### config.mk
export PLATFORM = ihp-sg13g2
export DESIGN_NAME = data_memory_responder_flat
export DESIGN_NICKNAME = d
export VERILOG_FILES = /design/src/rtl/data_memory_responder_pkg.sv /design/src/rtl/data_memory_responder_if.sv /design/src/rtl/data_memory_responder_byte_bank.sv /design/src/rtl/data_memory_responder.sv /design/src/flat_wrapper.sv
export SDC_FILE = /design/constraint.sdc
export NUM_CORES = 2
export LEC_CHECK = 0
export ABC_CLOCK_PERIOD_IN_PS = 4900
export BUFFER_PORTS_ARGS = -buffer_cell sg13g2_buf_2
export CORE_UTILIZATION = 25
export DETAILED_ROUTE_END_ITERATION = 16
export PLACE_DENSITY = 0.41
export SYNTH_ARGS = -nofsm -noshare
export SYNTH_HDL_FRONTEND = slang
export SYNTH_SLANG_ARGS = --single-unit
### constraint.sdc
create_clock -name clk -period 4.9 [get_ports clk]
set_input_delay 0.49 -clock clk [delete_from_list [all_inputs] [get_ports clk]]
set_output_delay 0.49 -clock clk [all_outputs]
set_load 0.02 [all_outputs]
### src/rtl/data_memory_responder_pkg.sv
// data_mem_pkg: shared FSM state type, default address width and load-extension helper
package data_mem_pkg;
  localparam int ADDR_WIDTH_DEFAULT = 9;
  typedef enum logic [1:0] {IDLE, READ, RESP} stateT;
  // Widens a byte or halfword to 32 bits, replicating its top bit only for signed loads.
  function automatic logic [31:0] extend_load(input logic [15:0] data16, input logic half, input logic isSigned);
    logic fill;
    fill = isSigned & (half ? data16[15] : data16[7]);
    return half ? {{16{fill}}, data16} : {{24{fill}}, data16[7:0]};
  endfunction
endpackage

### src/rtl/data_memory_responder_if.sv
// data_memory_responder_if: request/response handshake bundle between a bus master and the data-memory responder
//   req_valid/req_ready  request handshake
//   req_write, req_half, req_signed, req_addr, req_wdata  request payload
//   rsp_valid/rsp_ready  response handshake, rsp_rdata  extended load data (0 for store acks)
interface data_memory_responder_if import data_mem_pkg::*; #(parameter int ADDR_WIDTH = ADDR_WIDTH_DEFAULT);
  logic req_valid;
  logic req_ready;
  logic req_write;
  logic req_half;
  logic req_signed;
  logic [ADDR_WIDTH-1:0] req_addr;
  logic [15:0] req_wdata;
  logic rsp_valid;
  logic rsp_ready;
  logic [31:0] rsp_rdata;
  modport master (
    output req_valid, req_write, req_half, req_signed, req_addr, req_wdata, rsp_ready,
    input req_ready, rsp_valid, rsp_rdata
  );
  modport slave (
    input req_valid, req_write, req_half, req_signed, req_addr, req_wdata, rsp_ready,
    output req_ready, rsp_valid, rsp_rdata
  );
endinterface

### src/rtl/data_memory_responder_byte_bank.sv
// byte_bank: single-port 8-bit RAM, synchronous write and registered synchronous read
//   clk  clock, we  write enable, addr  BANK_AW-bit index, wdata  write byte, rdata  registered read byte
module byte_bank #(parameter int BANK_AW = 8) (
  input  logic               clk,
  input  logic               we,
  input  logic [BANK_AW-1:0] addr,
  input  logic [7:0]         wdata,
  output logic [7:0]         rdata
);
  logic [7:0] mem [2**BANK_AW];
  always_ff @(posedge clk) begin
    if (we) mem[addr] <= wdata;
    rdata <= mem[addr];
  end
endmodule

### src/rtl/data_memory_responder.sv
// data_memory_responder: byte/halfword load-store responder over even and odd byte banks
//   clk    clock, reset  synchronous active-high reset
//   bus    slave side of data_memory_responder_if (request and response handshakes)
module data_memory_responder import data_mem_pkg::*; #(parameter int ADDR_WIDTH = ADDR_WIDTH_DEFAULT) (
  input logic clk,
  input logic reset,
  data_memory_responder_if.slave bus
);
  localparam int BANK_AW = ADDR_WIDTH - 1;
  stateT state, nextState;
  logic accept, storeAcc, lsb;
  logic lsbQ, halfQ, signedQ;
  logic [BANK_AW-1:0] idx, evenAddr;
  logic evenWe, oddWe;
  logic [7:0] evenWdata, oddWdata, evenQ, oddQ, loByte, hiByte;
  logic [31:0] rdataQ;
  assign lsb = bus.req_addr[0];
  assign idx = bus.req_addr[ADDR_WIDTH-1:1];
  assign accept = state == IDLE && bus.req_valid;
  // Reset must win over a same-edge store, so it gates the bank write enables.
  assign storeAcc = accept && bus.req_write && !reset;
  // An odd start address pairs odd[idx] with the next even byte; the add wraps at the top of the bank.
  assign evenAddr = idx + BANK_AW'(lsb);
  assign evenWe = storeAcc && (bus.req_half || !lsb);
  assign oddWe = storeAcc && (bus.req_half || lsb);
  assign evenWdata = (bus.req_half && lsb) ? bus.req_wdata[15:8] : bus.req_wdata[7:0];
  assign oddWdata = (bus.req_half && !lsb) ? bus.req_wdata[15:8] : bus.req_wdata[7:0];
  byte_bank #(.BANK_AW(BANK_AW)) uEven (.clk(clk), .we(evenWe), .addr(evenAddr), .wdata(evenWdata), .rdata(evenQ));
  byte_bank #(.BANK_AW(BANK_AW)) uOdd (.clk(clk), .we(oddWe), .addr(idx), .wdata(oddWdata), .rdata(oddQ));
  assign loByte = lsbQ ? oddQ : evenQ;
  assign hiByte = lsbQ ? evenQ : oddQ;
  always_ff @(posedge clk) begin
    if (reset) state <= IDLE;
    else state <= nextState;
  end
  always_comb begin
    nextState = state;
    if (accept) nextState = bus.req_write ? RESP : READ;
    else if (state == READ) nextState = RESP;
    else if (state == RESP && bus.rsp_ready) nextState = IDLE;
  end
  always_comb begin
    bus.req_ready = state == IDLE;
    bus.rsp_valid = state == RESP;
    bus.rsp_rdata = rdataQ;
  end
  always_ff @(posedge clk) begin
    if (reset) begin
      lsbQ <= 1'b0;
      halfQ <= 1'b0;
      signedQ <= 1'b0;
      rdataQ <= '0;
    end else begin
      if (accept) begin
        lsbQ <= lsb;
        halfQ <= bus.req_half;
        signedQ <= bus.req_signed;
        if (bus.req_write) rdataQ <= '0;
      end
      if (state == READ) rdataQ <= extend_load({hiByte, loByte}, halfQ, signedQ);
    end
  end
endmodule

### src/flat_wrapper.sv
// flat-port wrapper written by rule: the top's interface ports become plain ports
module data_memory_responder_flat import data_mem_pkg::*;
#(parameter int ADDR_WIDTH = ADDR_WIDTH_DEFAULT)
  (clk, reset, bus_req_valid, bus_req_write, bus_req_half, bus_req_signed, bus_req_addr, bus_req_wdata, bus_rsp_ready, bus_req_ready, bus_rsp_valid, bus_rsp_rdata);
  data_memory_responder_if #(.ADDR_WIDTH(ADDR_WIDTH)) bus_i ();
  input logic clk;
  input logic reset;
  input wire logic [$bits(bus_i.req_valid)-1:0] bus_req_valid;
  input wire logic [$bits(bus_i.req_write)-1:0] bus_req_write;
  input wire logic [$bits(bus_i.req_half)-1:0] bus_req_half;
  input wire logic [$bits(bus_i.req_signed)-1:0] bus_req_signed;
  input wire logic [$bits(bus_i.req_addr)-1:0] bus_req_addr;
  input wire logic [$bits(bus_i.req_wdata)-1:0] bus_req_wdata;
  input wire logic [$bits(bus_i.rsp_ready)-1:0] bus_rsp_ready;
  output wire logic [$bits(bus_i.req_ready)-1:0] bus_req_ready;
  output wire logic [$bits(bus_i.rsp_valid)-1:0] bus_rsp_valid;
  output wire logic [$bits(bus_i.rsp_rdata)-1:0] bus_rsp_rdata;
  assign bus_i.req_valid = bus_req_valid;
  assign bus_i.req_write = bus_req_write;
  assign bus_i.req_half = bus_req_half;
  assign bus_i.req_signed = bus_req_signed;
  assign bus_i.req_addr = bus_req_addr;
  assign bus_i.req_wdata = bus_req_wdata;
  assign bus_i.rsp_ready = bus_rsp_ready;
  assign bus_req_ready = bus_i.req_ready;
  assign bus_rsp_valid = bus_i.rsp_valid;
  assign bus_rsp_rdata = bus_i.rsp_rdata;
  data_memory_responder #(.ADDR_WIDTH(ADDR_WIDTH)) u_core (.clk(clk), .reset(reset), .bus(bus_i));
endmodule
==> impl_metrics.py <==
metrics = {
    "outcome": {
        "status": "finished with violations",
        "failed_checks": "max-fanout violations",
    },
    "routing": {
        "avgRoutedWirePerCell_um": 40.6,
        "drtIter0Drc": 9964,
        "avgViaCountPerCell": 6.23,
        "drc": 0,
        "vias": 168000,
        "ant_nets": 0,
        "drt_wl_total_um": 1090000,
        "drtPass1Iterations": 6,
    },
    "power_and_ir_drop": {
        "p_int_uw": 69300,
        "ir_drop_v": 0.0117,
        "comb_power_share_pct": 5.7,
        "p_clk_share_pct": 39.0,
        "p_sw_share_pct": 17.6,
        "p_per_area_nw_per_um2": 191,
        "switchingPower_uw": 14800,
        "fin_total_pwr_uw": 84200,
        "seq_power_share_pct": 55.3,
        "cellLeakagePower_uw": 70.3,
    },
    "finish": {
        "filler_cell_count": 102000,
        "drive_gt1_share_pct": 5.38,
        "utilization_pct": 28.8,
        "multiInputGateArea_um2": 149000,
        "regArea_um2": 203000,
        "area_delta_synth_final_pct": 14.8,
        "fin_nets": 27000,
    },
    "synthesis": {
        "netlist_area_um2": 385000,
        "yosysSeqAreaShare_pct": 52.6,
        "synth.avg_cell_area_um2": 18.1,
        "yosysUniqueCellTypes": 39,
        "yosys_warnings": 1,
        "ys_ff_latch": 4134,
        "synthCells": 21300,
    },
    "global_route": {
        "antenna_found_initial": 71,
        "gr-total-overflow": 0,
        "grtUsageTotal_pct": 8.38,
        "grt_max_degree": 17,
        "grt_pass1_wl_um": 1510000,
        "grt_pass1_vias": 168000,
    },
    "floorplan": {
        "start_util_pct": 25.1,
        "die_x_um": 1280,
        "die_area_um2": 1630000,
        "core_um2": 1530000,
        "die_y_um": 1280,
        "taps": 0,
        "std_cell_rows": 327,
        "ios": 66,
    },
    "sta": {
        "whs_ps": 277,
        "max_freq_mhz": 264,
        "fin_skew_ps": 39.1,
        "period_needed_ps": 3790,
        "worstMarginPinSlew_ps": 1150,
        "rsz0062_at_grt": "false",
        "fanout_violations": 10,
        "hold_viol_final": 0,
        "fin_crit_sh_pct": 77.4,
        "fin_tns_setup_ps": 0,
        "finalSetupViolations": 0,
        "max_slew_margin_pct": 54.2,
        "slew_viol_final": 0,
        "setup_ws_ps": 1110,
    },
    "clock_tree": {
        "cts_made_buffers": 714,
        "insertion_delay_ps": 630,
        "cts_setup_buffers": 0,
        "clk_path_buf_depth": 5,
        "path_clk_slew_ps": 20,
        "h-tree-depth": 7,
        "root_buffer": "buf_16",
        "cts_tree": "built",
        "cts.repair.resized": 0,
        "clock_sinks": 4134,
    },
    "min_path": {
        "worst_hold_path_type": "flip-flop to flip-flop",
        "min_path_cells": 2,
    },
    "place": {
        "place_hpwl_um": 855000,
        "io_buffer_count": 65,
        "post-place-ws_ps": 369,
        "gp_congestion": 0.470,
    },
    "setup_path": {
        "cp.arrival_ps": 4240,
        "worstRegToRegCells": 12,
        "critPathMaxFanout": 8,
        "path_class": "primary input to flip-flop",
        "cp_data_required_time_ps": 5350,
        "startpoint_type": "primary input",
        "end_kind": "flip-flop",
    },
    "flow_run": {
        "drv_cap": 0,
    },
}
## flip-flops by register name (all words and copies together) (netlist names)
name	flops
u_core.bus.rsp_rdata	17
u_core.halfQ	1
u_core.lsbQ	1
u_core.signedQ	1
u_core.state	2
u_core.uEven.mem	2048
u_core.uEven.rdata	8
u_core.uOdd.mem	2048
u_core.uOdd.rdata	8
## layer usage
layer | up-vias | track usage [%] | wire [µm]
Metal5 | - | 0.00839 | 1800
Metal4 | 108 | 0.280 | 38000
Metal3 | 3765 | 14.7 | 521000
Metal2 | 80100 | 18.8 | 534000
Metal1 | 84200 | - | -
## synth_stat cells
| master | number | area share, % |
|---|---|---|
| or4_1 | 26 | 0.098 |
| buf_1 | 670 | 1.3 |
| nor4_1 | 14 | 0.040 |
| buf_2 | 663 | 1.6 |
| o21ai_1 | 3467 | 8.2 |
| nor2_1 | 2348 | 4.4 |
| buf_8 | 300 | 1.8 |
| a21oi_2 | 105 | 0.40 |
| nand3b_1 | 161 | 0.53 |
| buf_4 | 779 | 2.9 |
| or3_1 | 3 | 0.0099 |
| inv_1 | 172 | 0.24 |
| a21oi_1 | 2459 | 5.8 |
| mux4_1 | 636 | 6.3 |
| xor2_1 | 1 | 0.0038 |
| nor3_2 | 4 | 0.017 |
| inv_2 | 3 | 0.0057 |
| a21o_1 | 56 | 0.18 |
| or2_1 | 249 | 0.59 |
| nand2b_2 | 3 | 0.011 |
| nand3_1 | 305 | 0.72 |
| nor2b_1 | 16 | 0.038 |
| a221oi_1 | 93 | 0.35 |
| nand4_1 | 73 | 0.21 |
| nor2b_2 | 2 | 0.0066 |
| buf_16 | 67 | 0.79 |
| nand2_2 | 36 | 0.10 |
| nand2_1 | 2692 | 5.1 |
| and2_1 | 84 | 0.20 |
| nor3_1 | 7 | 0.017 |
| mux2_1 | 579 | 2.7 |
| a22oi_1 | 335 | 0.94 |
| nand2b_1 | 609 | 1.4 |
| dfrbpq_1 | 4134 | 53 |
| tiehi | 1 | 0.0019 |
| and4_1 | 5 | 0.019 |
| and3_1 | 7 | 0.023 |
| nor2_2 | 87 | 0.25 |
| xnor2_1 | 6 | 0.023 |
## critical path, stage by stage
cell and delay [ps]:
buf_2 170, inv_2 280, buf_1 230, nor2_1 780
a21oi_1 280, buf_4 160, buf_1 170, nor2_1 730
buf_2 330, nand2_1 260, buf_1 190, o21ai_1 120
## metrics by stage
stage | area [µm²] | instances
floorplan | 415000 | 25400
global placement | 409000 | 26200
detailed placement | 409000 | 26200
CTS | 441000 | 26900
global route | 441000 | 27000
finish | 442000 | 27000
## timing repair
action	CTS	global route
setup endpoints to repair	0	0
endpoints found under the hold margin	13	0
hold buffers	16	0
## kinds of logic after synthesis
group	share of synthesized area, %
and+or+nand+nor	13.8
DFF	52.6
buffers and inverters	8.64
AOI/OAI and AO/OA	15.8
xor gates and xnor gates	0.0264
other	0.00189
muxes	9.03
## area by class of cell
cell class                      instances  area share (%)
Sequential cell                      4134            45.9
Multi-Input combinational cell      14500            33.7
Clock buffer                          719            7.39
Tie cell                             4134            6.79
Timing Repair Buffer                 3311            5.96
Inverter                              175           0.217
Antenna cell                           37          0.0456
Clock inverter                          1         0.00164
## cell usage in the layout (no fill, tap or decap), drive strengths merged, types with 161 or more instances in the layout
master,n
or2,249
nor2,2435
tiehi,4134
o21ai,3467
nand3,305
a22oi,335
inv,176
buf,4014
mux4,636
a21oi,2564
nand3b,161
dfrbpq,4134
nand2b,612
mux2,579
nand2,2728
## worst paths after layout
kind	startpoint	end	slack (ps)
worst max-delay path	bus_req_addr[7]	u_core.uEven.mem[34][7]	1110
worst min-delay path	u_core.uEven.mem[8][0]	u_core.uEven.mem[8][0]	280
worst max register to register	u_core.state[0]	u_core.uEven.mem[15][0]	1730
worst min register to register	u_core.uEven.mem[8][0]	u_core.uEven.mem[8][0]	280
## power by group through the flow
stage | clock network (µW) | registers [µW] | logic (µW)
4_1_cts | 33100 | 46600 | 4820
6_report | 32800 | 46600 | 4800
2_1_floorplan | 0 | 46800 | 2970
5_1_grt | 34500 | 46600 | 5290
3_5_place_dp | 0 | 47000 | 4800
3_3_place_gp | 0 | 47000 | 4800
(Power assumes the default switching activity.)
